$ cat src/rtl/trace_capture_fifo.sv
// Trace reader for the arithmetic-case core. It arms on command and triggers when x reaches trig_x.
// It then captures cap_len timestamped samples into a first-word-fall-through FIFO that drains over valid/ready.
module trace_capture_fifo #(
    parameter int DATA_W = 8,
    parameter int DEPTH  = 16,
    parameter int TS_W   = 16
) (
    input  logic                     clk,
    input  logic                     rst,
    input  logic                     arm,
    input  logic [DATA_W-1:0]        trig_x,
    input  logic [7:0]               cap_len,
    input  logic                     selector,
    input  logic [DATA_W-1:0]        x,
    input  logic [DATA_W-1:0]        y,
    output logic                     out_valid,
    input  logic                     out_ready,
    output logic [TS_W+2*DATA_W:0]   out_data,
    output logic [1:0]               state,
    output logic [7:0]               drop_cnt,
    output logic                     done
);
    localparam int AW    = $clog2(DEPTH);
    localparam int OUT_W = TS_W + 2*DATA_W + 1;

    typedef enum logic [1:0] {S_IDLE = 2'd0, S_ARMED = 2'd1, S_CAP = 2'd2, S_DONE = 2'd3} state_t;

    state_t             st_q, st_d;
    logic [7:0]         rem_q, rem_d;
    logic [TS_W-1:0]    ts_q;
    logic [AW:0]        wr_ptr, rd_ptr;
    logic [OUT_W-1:0]   mem [DEPTH];
    logic [OUT_W-1:0]   last_q;
    logic               empty, full, pop, push, wr_req, drop, clr_drop;

    // Extra MSB on each pointer separates full from empty when the indices match.
    assign empty = (wr_ptr == rd_ptr);
    assign full  = (wr_ptr[AW] != rd_ptr[AW]) && (wr_ptr[AW-1:0] == rd_ptr[AW-1:0]);
    assign pop   = !empty && out_ready;
    // A full FIFO still takes a sample when the head leaves in the same cycle.
    assign push  = wr_req && (!full || pop);
    assign drop  = wr_req && !push;

    assign out_valid = !empty;
    assign out_data  = empty ? last_q : mem[rd_ptr[AW-1:0]];
    assign state     = st_q;
    assign done      = (st_q == S_DONE);

    always_comb begin
        st_d     = st_q;
        rem_d    = rem_q;
        wr_req   = 1'b0;
        clr_drop = 1'b0;
        case (st_q)
            S_IDLE: begin
                if (arm) st_d = S_ARMED;
            end
            S_ARMED: begin
                if (x >= trig_x) begin
                    if (cap_len == 8'd0) begin
                        st_d = S_DONE;
                    end else begin
                        wr_req = 1'b1;
                        if (cap_len == 8'd1) begin
                            st_d = S_DONE;
                        end else begin
                            rem_d = cap_len - 8'd1;
                            st_d  = S_CAP;
                        end
                    end
                end
            end
            S_CAP: begin
                wr_req = 1'b1;
                if (rem_q == 8'd1) st_d = S_DONE;
                else               rem_d = rem_q - 8'd1;
            end
            S_DONE: begin
                if (arm) begin
                    st_d     = S_ARMED;
                    clr_drop = 1'b1;
                end
            end
            default: st_d = S_IDLE;
        endcase
    end

    always_ff @(posedge clk) begin
        if (rst) begin
            st_q     <= S_IDLE;
            rem_q    <= 8'd0;
            ts_q     <= '0;
            wr_ptr   <= '0;
            rd_ptr   <= '0;
            last_q   <= '0;
            drop_cnt <= 8'd0;
        end else begin
            st_q  <= st_d;
            rem_q <= rem_d;
            ts_q  <= ts_q + TS_W'(1);
            if (push) wr_ptr <= wr_ptr + (AW+1)'(1);
            if (pop) begin
                rd_ptr <= rd_ptr + (AW+1)'(1);
                last_q <= mem[rd_ptr[AW-1:0]];
            end
            if (clr_drop)                      drop_cnt <= 8'd0;
            else if (drop && drop_cnt != 8'hFF) drop_cnt <= drop_cnt + 8'd1;
        end
    end

    // Storage needs no reset; entries are only visible between the pointers.
    always_ff @(posedge clk) begin
        if (push) mem[wr_ptr[AW-1:0]] <= {ts_q, selector, x, y};
    end

endmodule

$ cat config.mk
export PLATFORM = asap7
export DESIGN_NAME = trace_capture_fifo
export DESIGN_NICKNAME = d
export VERILOG_FILES = /design/src/rtl/trace_capture_fifo.sv
export SDC_FILE = /design/constraint.sdc
export NUM_CORES = 1
export LEC_CHECK = 0
export BUFFER_PORTS_ARGS = -buffer_cell BUFx2_ASAP7_75t_R
export CORE_MARGIN = 1.2
export CORE_UTILIZATION = 55
export CORNER = WC
export CTS_BUF_LIST = BUFx8_ASAP7_75t_R BUFx16f_ASAP7_75t_R
export DETAILED_ROUTE_END_ITERATION = 6
export PLACE_DENSITY = 0.72
export SETUP_SLACK_MARGIN = 15.0
export SKIP_CTS_REPAIR_TIMING = 1
export SYNTH_ARGS = -nofsm -noshare
export SYNTH_HDL_FRONTEND = slang
export SYNTH_SLANG_ARGS = --single-unit
$ cat constraint.sdc
# times in ps, capacitances in fF
create_clock -name clk -period 1485 [get_ports clk]
set_clock_uncertainty 15 [all_clocks]
set_input_delay 297 -clock clk [delete_from_list [all_inputs] [get_ports clk]]
set_output_delay 297 -clock clk [all_outputs]
set_load 1 [all_outputs]
$ cat asap7_excerpts/config.mk
# Excerpt of asap7/config.mk
# The design's config.mk overrides what is set with ?=.
export DONT_USE_CELLS          = *x1p*_ASAP7* *xp*_ASAP7*
export DONT_USE_CELLS          += SDF* ICG*
export PLACE_DENSITY ?= 0.60
export MIN_ROUTING_LAYER       ?= M2
export MIN_CLK_ROUTING_LAYER   ?= M4
export MAX_ROUTING_LAYER       ?= M7
$ cat asap7_excerpts/tech.lef
# Excerpt of asap7/lef/asap7_tech_1x_201209.lef
LAYER M2
  TYPE ROUTING ;
  DIRECTION HORIZONTAL ;
  WIDTH 0.018 ;
  PITCH 0.045 0.036 ;
END M2
LAYER M3
  TYPE ROUTING ;
  DIRECTION VERTICAL ;
  PITCH 0.036 ;
  WIDTH 0.018 ;
END M3
LAYER M4
  TYPE ROUTING ;
  DIRECTION HORIZONTAL ;
  PITCH 0.048 ;
  WIDTH 0.024 ;
END M4
LAYER M5
  TYPE ROUTING ;
  DIRECTION VERTICAL ;
  PITCH 0.048 ;
  WIDTH 0.024 ;
END M5
LAYER M6
  TYPE ROUTING ;
  DIRECTION HORIZONTAL ;
  PITCH 0.064 ;
  WIDTH 0.032 ;
END M6
LAYER M7
  TYPE ROUTING ;
  DIRECTION VERTICAL ;
  PITCH 0.064 ;
  WIDTH 0.032 ;
  TYPE ROUTING ;
  DIRECTION VERTICAL ;
END M7
# Excerpt of asap7/lef/asap7sc7p5t_28_R_1x_220121a.lef
SITE asap7sc7p5t
  CLASS CORE ;
  SIZE 0.054 BY 0.270 ;
END asap7sc7p5t
$ cat asap7_excerpts/setRC.tcl
# Excerpt of asap7/setRC.tcl
# kohm/um and fF/um, for estimates until the routed wires are extracted.
set_layer_rc -layer M2 -resistance 4.62311E-02 -capacitance 1.84542E-01
set_layer_rc -layer M3 -resistance 3.63251E-02 -capacitance 1.53955E-01
set_layer_rc -layer M4 -resistance 2.03083E-02 -capacitance 1.89434E-01
set_layer_rc -layer M5 -resistance 1.93005E-02 -capacitance 1.71593E-01
set_layer_rc -layer M6 -resistance 1.18619E-02 -capacitance 1.76146E-01
set_layer_rc -layer M7 -resistance 1.25311E-02 -capacitance 1.47030E-01
set_wire_rc -signal -resistance 3.23151E-02 -capacitance 1.73323E-01
set_wire_rc -clock -resistance 5.13971E-02 -capacitance 1.44549E-01
$ cat asap7_excerpts/cells.lib
/* An excerpt, not the whole library; the values are those that the flow read. Cells: for some kinds
   of gate, the type with the most instances after synthesis. It also covers part of the worst setup
   path after layout. Delay tables are given for some arcs of that path, cut to the rows and columns
   near its slews and loads. Of an arc's conditions, only those that set its delay on the path are
   kept. Further tables are examples, with their first few index points only. All files have the
   units and conditions of the first. Other cells, attributes and tables are omitted. */
/* asap7/lib/NLDM/asap7sc7p5t_AO_RVT_SS_nldm_211120.lib.gz */
library (asap7sc7p5t_AO_RVT_SS_nldm_211120) {
  delay_model : table_lookup;
  capacitive_load_unit (1,ff);
  leakage_power_unit : "1pW";
  time_unit : "1ps";
  voltage_unit : "1V";
  input_threshold_pct_fall : 50;
  input_threshold_pct_rise : 50;
  nom_temperature : 100;
  nom_voltage : 0.63;
  output_threshold_pct_fall : 50;
  output_threshold_pct_rise : 50;
  slew_lower_threshold_pct_fall : 10;
  slew_lower_threshold_pct_rise : 10;
  slew_upper_threshold_pct_fall : 90;
  slew_upper_threshold_pct_rise : 90;
  operating_conditions (PVT_0P63V_100C) {
    process : 1;
    temperature : 100;
    voltage : 0.63;
  }
  lu_table_template (delay_template_7x7_x1) {
    variable_1 : input_net_transition;
    variable_2 : total_output_net_capacitance;
  }
  cell (AO21x1_ASAP7_75t_R) {
    area : 0.08748;
    pin (Y) {
      direction : output;
      function : "(A1 * A2) + (B)";
      max_capacitance : 46.08;
      timing () {
        related_pin : "B";
        timing_sense : positive_unate;
        timing_type : combinational;
        when : "(!A1 * A2)";
        cell_fall (delay_template_7x7_x1) {
          index_1 ("20, 40");
          index_2 ("2.88, 5.76");
          values ( \
            "47.4676, 61.9615", \
            "52.202, 66.7101" \
          );
        }
      }
    }
    pin (A1) {
      direction : input;
      capacitance : 0.514506;
    }
    pin (A2) {
      direction : input;
      capacitance : 0.528252;
    }
    pin (B) {
      direction : input;
      capacitance : 0.529141;
    }
  }
}
/* asap7/lib/NLDM/asap7sc7p5t_INVBUF_RVT_SS_nldm_220122.lib.gz */
library (asap7sc7p5t_INVBUF_RVT_SS_nldm_211120) {
  lu_table_template (delay_template_7x7_x1) {
    variable_1 : input_net_transition;
    variable_2 : total_output_net_capacitance;
  }
  cell (BUFx2_ASAP7_75t_R) {
    area : 0.0729;
    pin (Y) {
      direction : output;
      function : "A";
      max_capacitance : 92.16;
      timing () {
        related_pin : "A";
        timing_sense : positive_unate;
        timing_type : combinational;
        cell_fall (delay_template_7x7_x1) {
          index_1 ("10, 20, 40, 80, 160, 320");
          index_2 ("1.44, 2.88, 5.76, 11.52, 23.04");
          values ( \
            "29.3422, 33.9744, 41.8852, 56.3616, 84.4575", \
            "32.9584, 37.607, 45.5072, 60.0092, 88.1342", \
            "39.9892, 44.6455, 52.5143, 66.8659, 94.9252", \
            "51.0861, 56.051, 64.2226, 78.8034, 106.827", \
            "65.5947, 71.0918, 79.6918, 94.6481, 122.853", \
            "84.2326, 90.3932, 99.7744, 115.247, 143.56" \
          );
        }
      }
    }
    pin (A) {
      direction : input;
      capacitance : 0.5065;
    }
  }
  cell (INVx1_ASAP7_75t_R) {
    area : 0.04374;
    leakage_power () {
      value : 707.158;
    }
    pin (Y) {
      direction : output;
      function : "!A";
      max_capacitance : 46.08;
    }
    pin (A) {
      direction : input;
      capacitance : 0.578766;
    }
  }
  cell (INVx4_ASAP7_75t_R) {
    area : 0.08748;
    pin (Y) {
      direction : output;
      function : "!A";
      max_capacitance : 184.32;
      timing () {
        related_pin : "A";
        timing_sense : negative_unate;
        timing_type : combinational;
        cell_fall (delay_template_7x7_x1) {
          index_1 ("80, 160, 320");
          index_2 ("23.04, 46.08, 92.16");
          values ( \
            "60.9618, 89.1489, 144.35", \
            "84.2743, 119.596, 175.844", \
            "115.935, 165.69, 236.954" \
          );
        }
      }
    }
    pin (A) {
      direction : input;
      capacitance : 2.17094;
    }
  }
}
/* asap7/lib/NLDM/asap7sc7p5t_OA_RVT_SS_nldm_211120.lib.gz */
library (asap7sc7p5t_OA_RVT_SS_nldm_211120) {
  lu_table_template (delay_template_7x7_x1) {
    variable_1 : input_net_transition;
    variable_2 : total_output_net_capacitance;
  }
  cell (OA211x2_ASAP7_75t_R) {
    area : 0.11664;
    pin (Y) {
      direction : output;
      function : "(A1 * B * C) + (A2 * B * C)";
      max_capacitance : 92.16;
      timing () {
        related_pin : "B";
        timing_sense : positive_unate;
        timing_type : combinational;
        when : "(A1 * A2 * C)";
        cell_fall (delay_template_7x7_x1) {
          index_1 ("10, 20, 40, 80, 160");
          index_2 ("1.44, 2.88");
          values ( \
            "54.3689, 60.5942", \
            "57.5715, 63.7942", \
            "64.5959, 70.8144", \
            "79.7972, 85.8514", \
            "105.545, 112.206" \
          );
        }
      }
    }
    pin (A1) {
      direction : input;
      capacitance : 0.452518;
    }
    pin (A2) {
      direction : input;
      capacitance : 0.481403;
    }
    pin (B) {
      direction : input;
      capacitance : 0.364942;
    }
    pin (C) {
      direction : input;
      capacitance : 0.375156;
    }
  }
  cell (OA21x2_ASAP7_75t_R) {
    area : 0.10206;
    leakage_power () {
      value : 2495.68;
    }
    pin (Y) {
      direction : output;
      function : "(A1 * B) + (A2 * B)";
      max_capacitance : 92.16;
      timing () {
        related_pin : "A2";
        timing_sense : positive_unate;
        timing_type : combinational;
        cell_fall (delay_template_7x7_x1) {
          index_1 ("40, 80");
          index_2 ("1.44, 2.88");
          values ( \
            "46.4492, 51.7218", \
            "56.8295, 62.3002" \
          );
        }
      }
    }
    pin (A1) {
      direction : input;
      capacitance : 0.513005;
    }
    pin (A2) {
      direction : input;
      capacitance : 0.542924;
    }
    pin (B) {
      direction : input;
      capacitance : 0.531608;
    }
  }
}
/* asap7/lib/NLDM/asap7sc7p5t_SEQ_RVT_SS_nldm_220123.lib */
library (asap7sc7p5t_SEQ_RVT_SS_nldm_220123) {
  lu_table_template (delay_template_7x7) {
    variable_1 : input_net_transition;
    variable_2 : total_output_net_capacitance;
  }
  power_lut_template (passive_power_template_7x1) {
    variable_1 : input_transition_time;
  }
  cell (DFFHQNx1_ASAP7_75t_R) {
    area : 0.2916;
    leakage_power () {
      value : 3148.24;
    }
    pin (QN) {
      direction : output;
      function : "IQN";
      max_capacitance : 46.08;
    }
    pin (CLK) {
      direction : input;
      capacitance : 0.446638;
      internal_power () {
        when : "(!D * !QN)";
        fall_power (passive_power_template_7x1) {
          index_1 ("5, 10");
          values ( \
            "0.451302, 0.449199" \
          );
        }
      }
    }
    pin (D) {
      direction : input;
      capacitance : 0.524726;
    }
    ff (IQN,IQNN) {
      clocked_on : "CLK";
      next_state : "!D";
    }
  }
  cell (DFFHQNx3_ASAP7_75t_R) {
    area : 0.32076;
    pin (QN) {
      direction : output;
      function : "IQN";
      max_capacitance : 92.16;
      timing () {
        related_pin : "CLK";
        timing_sense : non_unate;
        timing_type : rising_edge;
        cell_rise (delay_template_7x7) {
          index_1 ("10, 20, 40, 80");
          index_2 ("23.04, 46.08, 92.16");
          values ( \
            "154.928, 206.982, 306.553", \
            "158.621, 210.676, 310.245", \
            "165.425, 217.479, 317.05", \
            "175.88, 227.935, 327.505" \
          );
        }
      }
    }
    pin (CLK) {
      direction : input;
      capacitance : 0.447474;
    }
    pin (D) {
      direction : input;
      capacitance : 0.52504;
    }
    ff (IQN,IQNN) {
      clocked_on : "CLK";
      next_state : "!D";
    }
  }
}
/* asap7/lib/NLDM/asap7sc7p5t_SIMPLE_RVT_SS_nldm_211120.lib.gz */
library (asap7sc7p5t_SIMPLE_RVT_SS_nldm_211120) {
  lu_table_template (delay_template_7x7_x1) {
    variable_1 : input_net_transition;
    variable_2 : total_output_net_capacitance;
  }
  cell (OR3x1_ASAP7_75t_R) {
    area : 0.08748;
    leakage_power () {
      value : 1201.74;
    }
    pin (Y) {
      direction : output;
      function : "(A) + (B) + (C)";
      max_capacitance : 46.08;
      timing () {
        related_pin : "C";
        timing_sense : positive_unate;
        timing_type : combinational;
        cell_fall (delay_template_7x7_x1) {
          index_1 ("20, 40");
          index_2 ("0.72, 1.44");
          values ( \
            "46.2898, 51.8108", \
            "49.9615, 55.4759" \
          );
        }
      }
    }
    pin (A) {
      direction : input;
      capacitance : 0.549179;
    }
    pin (B) {
      direction : input;
      capacitance : 0.510903;
    }
    pin (C) {
      direction : input;
      capacitance : 0.511424;
    }
  }
}
The excerpt's cells in the synthesized netlist.
Cells by type: DFFHQNx1 (number 609, area of all instances 177.584 um^2); OA21x2 (number 520, area of all instances 53.071 um^2); INVx1 (number 376, area of all instances 16.446 um^2); OR3x1 (number 350, area of all instances 30.618 um^2); BUFx2 (number 347, area of all instances 25.296 um^2); OA211x2 (number 272, area of all instances 31.726 um^2); AO21x1 (number 156, area of all instances 13.647 um^2); other types (29) (number 945, area of all instances 96.782 um^2); all cells (number 3575, area of all instances 445.171 um^2).

Worst setup path after layout, arc by arc. Extracted parasitics: loads include the wires, and delays are computed at the effective capacitance, not at the whole load.

Path type: register -> output. Launch clock arrival: 135.1 ps.

Arc by arc: DFFHQNx3 (pins CLK to QN, edges rise to rise, input wire delay 0.0 ps, input slew 24.7 ps, load capacitance 24.75 fF, cell delay 160.4 ps, output arrival 295.6 ps); INVx4 (pins A to Y, edges rise to fall, input wire delay 9.5 ps, input slew 155.9 ps, load capacitance 60.34 fF, cell delay 127.0 ps, output arrival 432.1 ps); BUFx2 (pins A to Y, edges fall to fall, input wire delay 10.3 ps, input slew 193.9 ps, load capacitance 17.15 fF, cell delay 110.7 ps, output arrival 553.1 ps); OA211x2 (pins B to Y, edges fall to fall, input wire delay 5.3 ps, input slew 103.3 ps, load capacitance 0.70 fF, cell delay 84.1 ps, output arrival 642.5 ps); OR3x1 (pins C to Y, edges fall to fall, input wire delay 0.1 ps, input slew 24.1 ps, load capacitance 0.44 fF, cell delay 44.8 ps, output arrival 687.4 ps); OA211x2 (pins B to Y, edges fall to fall, input wire delay 0.0 ps, input slew 19.1 ps, load capacitance 1.09 fF, cell delay 55.8 ps, output arrival 743.2 ps); AO21x1 (pins B to Y, edges fall to fall, input wire delay 0.1 ps, input slew 25.7 ps, load capacitance 5.45 fF, cell delay 60.4 ps, output arrival 803.8 ps); OA21x2 (pins A2 to Y, edges fall to fall, input wire delay 3.0 ps, input slew 67.6 ps, load capacitance 0.57 fF, cell delay 50.3 ps, output arrival 857.1 ps); BUFx2 (pins A to Y, edges fall to fall, input wire delay 0.0 ps, input slew 18.0 ps, load capacitance 1.17 fF, cell delay 31.3 ps, output arrival 888.5 ps).

Data arrival time: 888.6 ps. Required time: 1173.0 ps. Path slack: 284.4 ps.

==> impl_table.tex <==
\begin{tabular}{lr}
\hline
Metric & Value \\
\hline
\multicolumn{2}{l}{\textbf{Detailed routing}} \\
\quad WL per Instance & 2.99 um \\
\quad DRT Pass-1 Iters & 6 \\
\quad Top layer used by detailed routing & M5 \\
\quad Wire length reported by the detailed router & 11.0 mm \\
\quad Antenna-violating nets left & 0 \\
\quad M3 wire length & 5.41 mm \\
\quad DRC violation count after routing & 0 \\
\quad Routed wl M4 & 1.38 mm \\
\quad Number of design-rule violations left by the first detailed-router iteration & 799 \\
\quad Vias per inst & 8.71 \\
\quad Sum of routed wire segments on M2 & 3.95 mm \\
\quad Routed via count & 32.0k \\
\multicolumn{2}{l}{\textbf{Timing}} \\
\quad Final Slew Violations & 0 \\
\quad Total negative slack & 0 ps \\
\quad Worst rel slew slack & 16.3\% \\
\quad PnR worst setup slack & 284 ps \\
\quad Worst Tran Pin Value & 268 ps \\
\quad Clock period minus worst slack & 1201 ps \\
\quad RSZ-0062 raised after global routing & false \\
\quad Crit share post-route & 80.8\% \\
\quad Hold Vio Cnt, Final & 0 \\
\quad Achievable clock frequency & 833 MHz \\
\quad Finish-stage setup viols & 0 \\
\multicolumn{2}{l}{\textbf{Global route}} \\
\quad Pin count of the biggest net entering global routing & 110 \\
\quad Global-route total usage across every layer & 13.3\% \\
\quad Wire length of the first global-routing pass & 16.2 mm \\
\quad Global route overflow & 0 \\
\quad Vias in the first global route & 28.1k \\
\multicolumn{2}{l}{\textbf{Pwr}} \\
\quad Proportion of power drawn by flip-flops and latches & 44.9\% \\
\quad Share of power burned in the clock network & 26.4\% \\
\quad Maximum VDD drop & 0.998 mV \\
\quad Net switching component of the power & 0.000322 W \\
\quad Combinational group share of total power & 28.8\% \\
\quad LEAKAGE & 5670 nW \\
\quad P\_int & 0.000775 W \\
\quad Total power & 0.00110 W \\
\quad Power per Cell Area & 2440 nW/um2 \\
\quad Switching part of the total & 29.2\% \\
\multicolumn{2}{l}{\textbf{Floorplan}} \\
\quad Die Y & 30.8 um \\
\quad Initial cell density of the core & 55.8\% \\
\quad Die extent in x & 30.8 um \\
\quad Number of standard-cell rows in the floorplan & 104 \\
\quad Full die area & 952 um2 \\
\quad Std-Cell Core Area & 798 um2 \\
\quad Top-Level Pins & 82 \\
\multicolumn{2}{l}{\textbf{Yosys}} \\
\quad Post-Synthesis Cell Area & 445 um2 \\
\quad Number of instances in the synthesized netlist & 3575 \\
\quad Area share of the largest cell type after synthesis & 39.9\% \\
\quad Post-synth ARST share & 0\% \\
\quad Average size of a mapped cell & 0.125 um2 \\
\quad Post-synth cell types & 36 \\
\quad Area contributors post-synth & DFFHQNx1 (40\%), OA21x2 (12\%), OA211x2 (7.1\%) \\
\quad Leading area contributor after synthesis & DFFHQNx1 \\
\quad Syn\_nets & 3612 \\
\quad Total of warnings raised by yosys & 1 \\
\quad Number of flip-flops and latches in the synthesized netlist & 609 \\
\quad Sequential cell area fraction in the yosys report & 39.9\% \\
\quad Synth Flop Type & DFFHQNx1 \\
\multicolumn{2}{l}{\textbf{Worst setup path}} \\
\quad Critical setup path kind & reg -> out \\
\quad Kind of launch point of the worst setup path & flop \\
\quad Crit path capture type & output port \\
\quad Maximum fanout encountered on the critical timing path & 70 \\
\quad Data arrival time of the critical path & 889 ps \\
\quad Required time of the critical path & 1173 ps \\
\multicolumn{2}{l}{\textbf{Finish}} \\
\quad Share of post-route cells with drive strength above 1 & 32.5\% \\
\quad Final core utilization & 56.8\% \\
\quad Antenna cell count & 0 \\
\quad Post-layout instance area & 453 um2 \\
\quad Final layout net count & 3428 \\
\quad Area grow syn2layout & 1.72\% \\
\multicolumn{2}{l}{\textbf{Clock tree}} \\
\quad Source-to-sink clock delay at the later pin of the worst-skew pair & 135 ps \\
\quad Root cell of the clock tree & BUFx8 \\
\quad Max clock buf depth & 3 \\
\quad Number of CTS-inserted buffers & 35 \\
\quad TritonCTS clock tree & done \\
\quad Clock sink total & 609 \\
\quad Clock H-tree levels & 2 \\
\quad Clock transition time at the flip-flop clock pins of the worst setup and hold paths & 25 ps \\
\multicolumn{2}{l}{\textbf{Placement}} \\
\quad Buffers on Ports & 81 \\
\quad Post-Place Setup Slack & 348 ps \\
\quad Detailed placement HPWL & 6.43 mm \\
\quad Placed standard-cell area & 437 um2 \\
\quad RD Place Congestion & 0.573 \\
\multicolumn{2}{l}{\textbf{Run}} \\
\quad Max-capacitance violation count & 0 \\
\multicolumn{2}{l}{\textbf{Worst hold path}} \\
\quad Hold WC Path Type & reg -> reg \\
\multicolumn{2}{l}{\textbf{Outcome}} \\
\quad Run status & complete, no violations \\
\hline
\end{tabular}
layer usage:
metal | vias up | track usage, %
M1 | 11722 | -
M2 | 17824 | 31.5
M3 | 2292 | 27.9
M4 | 180 | 2.82
M5 | 0 | 2.25
M6 | 0 | 0
M7 | - | 0
synthesized netlist by cell type (all sizes together) (2+ instances only):
| cell type | number |
|---|---|
| AND2 | 17 |
| AND3 | 86 |
| AND4 | 2 |
| AND5 | 5 |
| AO21 | 156 |
| AO22 | 2 |
| AO221 | 2 |
| AO31 | 2 |
| AOI21 | 262 |
| AOI22 | 2 |
| BUF | 385 |
| DFFHQN | 609 |
| INV | 376 |
| NAND2 | 310 |
| NOR2 | 50 |
| OA21 | 520 |
| OA211 | 272 |
| OA22 | 2 |
| OAI21 | 81 |
| OR2 | 33 |
| OR3 | 350 |
| OR4 | 21 |
| OR5 | 3 |
| XNOR2 | 2 |
| XOR2 | 19 |
kinds of logic after synthesis:
| logic type | share of synthesized area, % |
|---|---|
| AO/OA/AOI/OAI | 31.6 |
| adder cells (fa/ha/maj) | 0.0295 |
| buffers and inverters | 10.2 |
| AND/OR/NAND/NOR | 17.5 |
| XOR/XNOR | 0.757 |
| flip-flops | 39.9 |
final cells by class:
type / instances / area (um2)
inverters: 376 / 16.6
repair buffers: 164 / 13.7
clock buffers: 47 / 13.5
clock inverters: 15 / 1.49
fillers: 4100 / 345
flip-flops and latches: 609 / 178
well taps: 261 / 7.61
multi-input cells: 2205 / 222
critical path, cell delays in order, from the launching register on:
cell	delay, ps
DFFHQNx3	160
INVx4	127
BUFx2	111
OA211x2	84
OR3x1	45
OA211x2	56
AO21x1	60
OA21x2	50
BUFx2	31
power groups by stage:
| stage | Clock [W] | Sequential [W] | Combinational (W) |
|---|---|---|---|
| 2_1_floorplan | 0 | 0.000501 | 0.000274 |
| 3_3_place_gp | 0 | 0.000506 | 0.000309 |
| 5_1_grt | 0.000301 | 0.000497 | 0.000332 |
| 3_5_place_dp | 0 | 0.000507 | 0.000313 |
| 4_1_cts | 0.000290 | 0.000495 | 0.000315 |
| 6_report | 0.000291 | 0.000495 | 0.000317 |
registers in the layout (all words and copies together), names as in the netlist, named ones only:
signal and flops:
state 2, last_q 33, rd_ptr 5, wr_ptr 5, rem_q 8, drop_cnt 8
mem 528, ts_q 16
worst paths after layout:
kind,cells past startpoint,to,slack (ps),startpoint
hold / removal,1,mem[10][8],64,mem[10][8]
hold reg to reg,1,mem[10][8],64,mem[10][8]
setup reg to reg,7,mem[0][11],482,wr_ptr[1]
setup / recovery,8,out_data[9],284,flop
through the flow:
step / cells / hold slack [ps]
floorplan: 3575 / 62.2
global placement: 3608 / 63.8
detailed placement: 3610 / 64.4
CTS: 3672 / 64.4
global route: 3677 / 65.7
finish: 3677 / 64.0
cell usage in the layout, fill, tap and decap left out, types with 11 or more instances in the layout:
master    synthesis  final
NOR2x1           40     40
OAI21x1          81     81
OR2x2            33     33
BUFx3            34     22
AOI21x1         262    262
OR3x1           350    350
OA211x2         272    272
DFFHQNx1        609    605
BUFx8             0     11
AND3x1           86     86
BUFx16f           0     36
XOR2x2           19     19
NAND2x1         310    310
OA21x2          520    520
AND2x2           17     17
INVx1           376    374
OR4x1            21     21
BUFx2           347    125
AO21x1          156    156
Power figures use the tool's default switching activity.
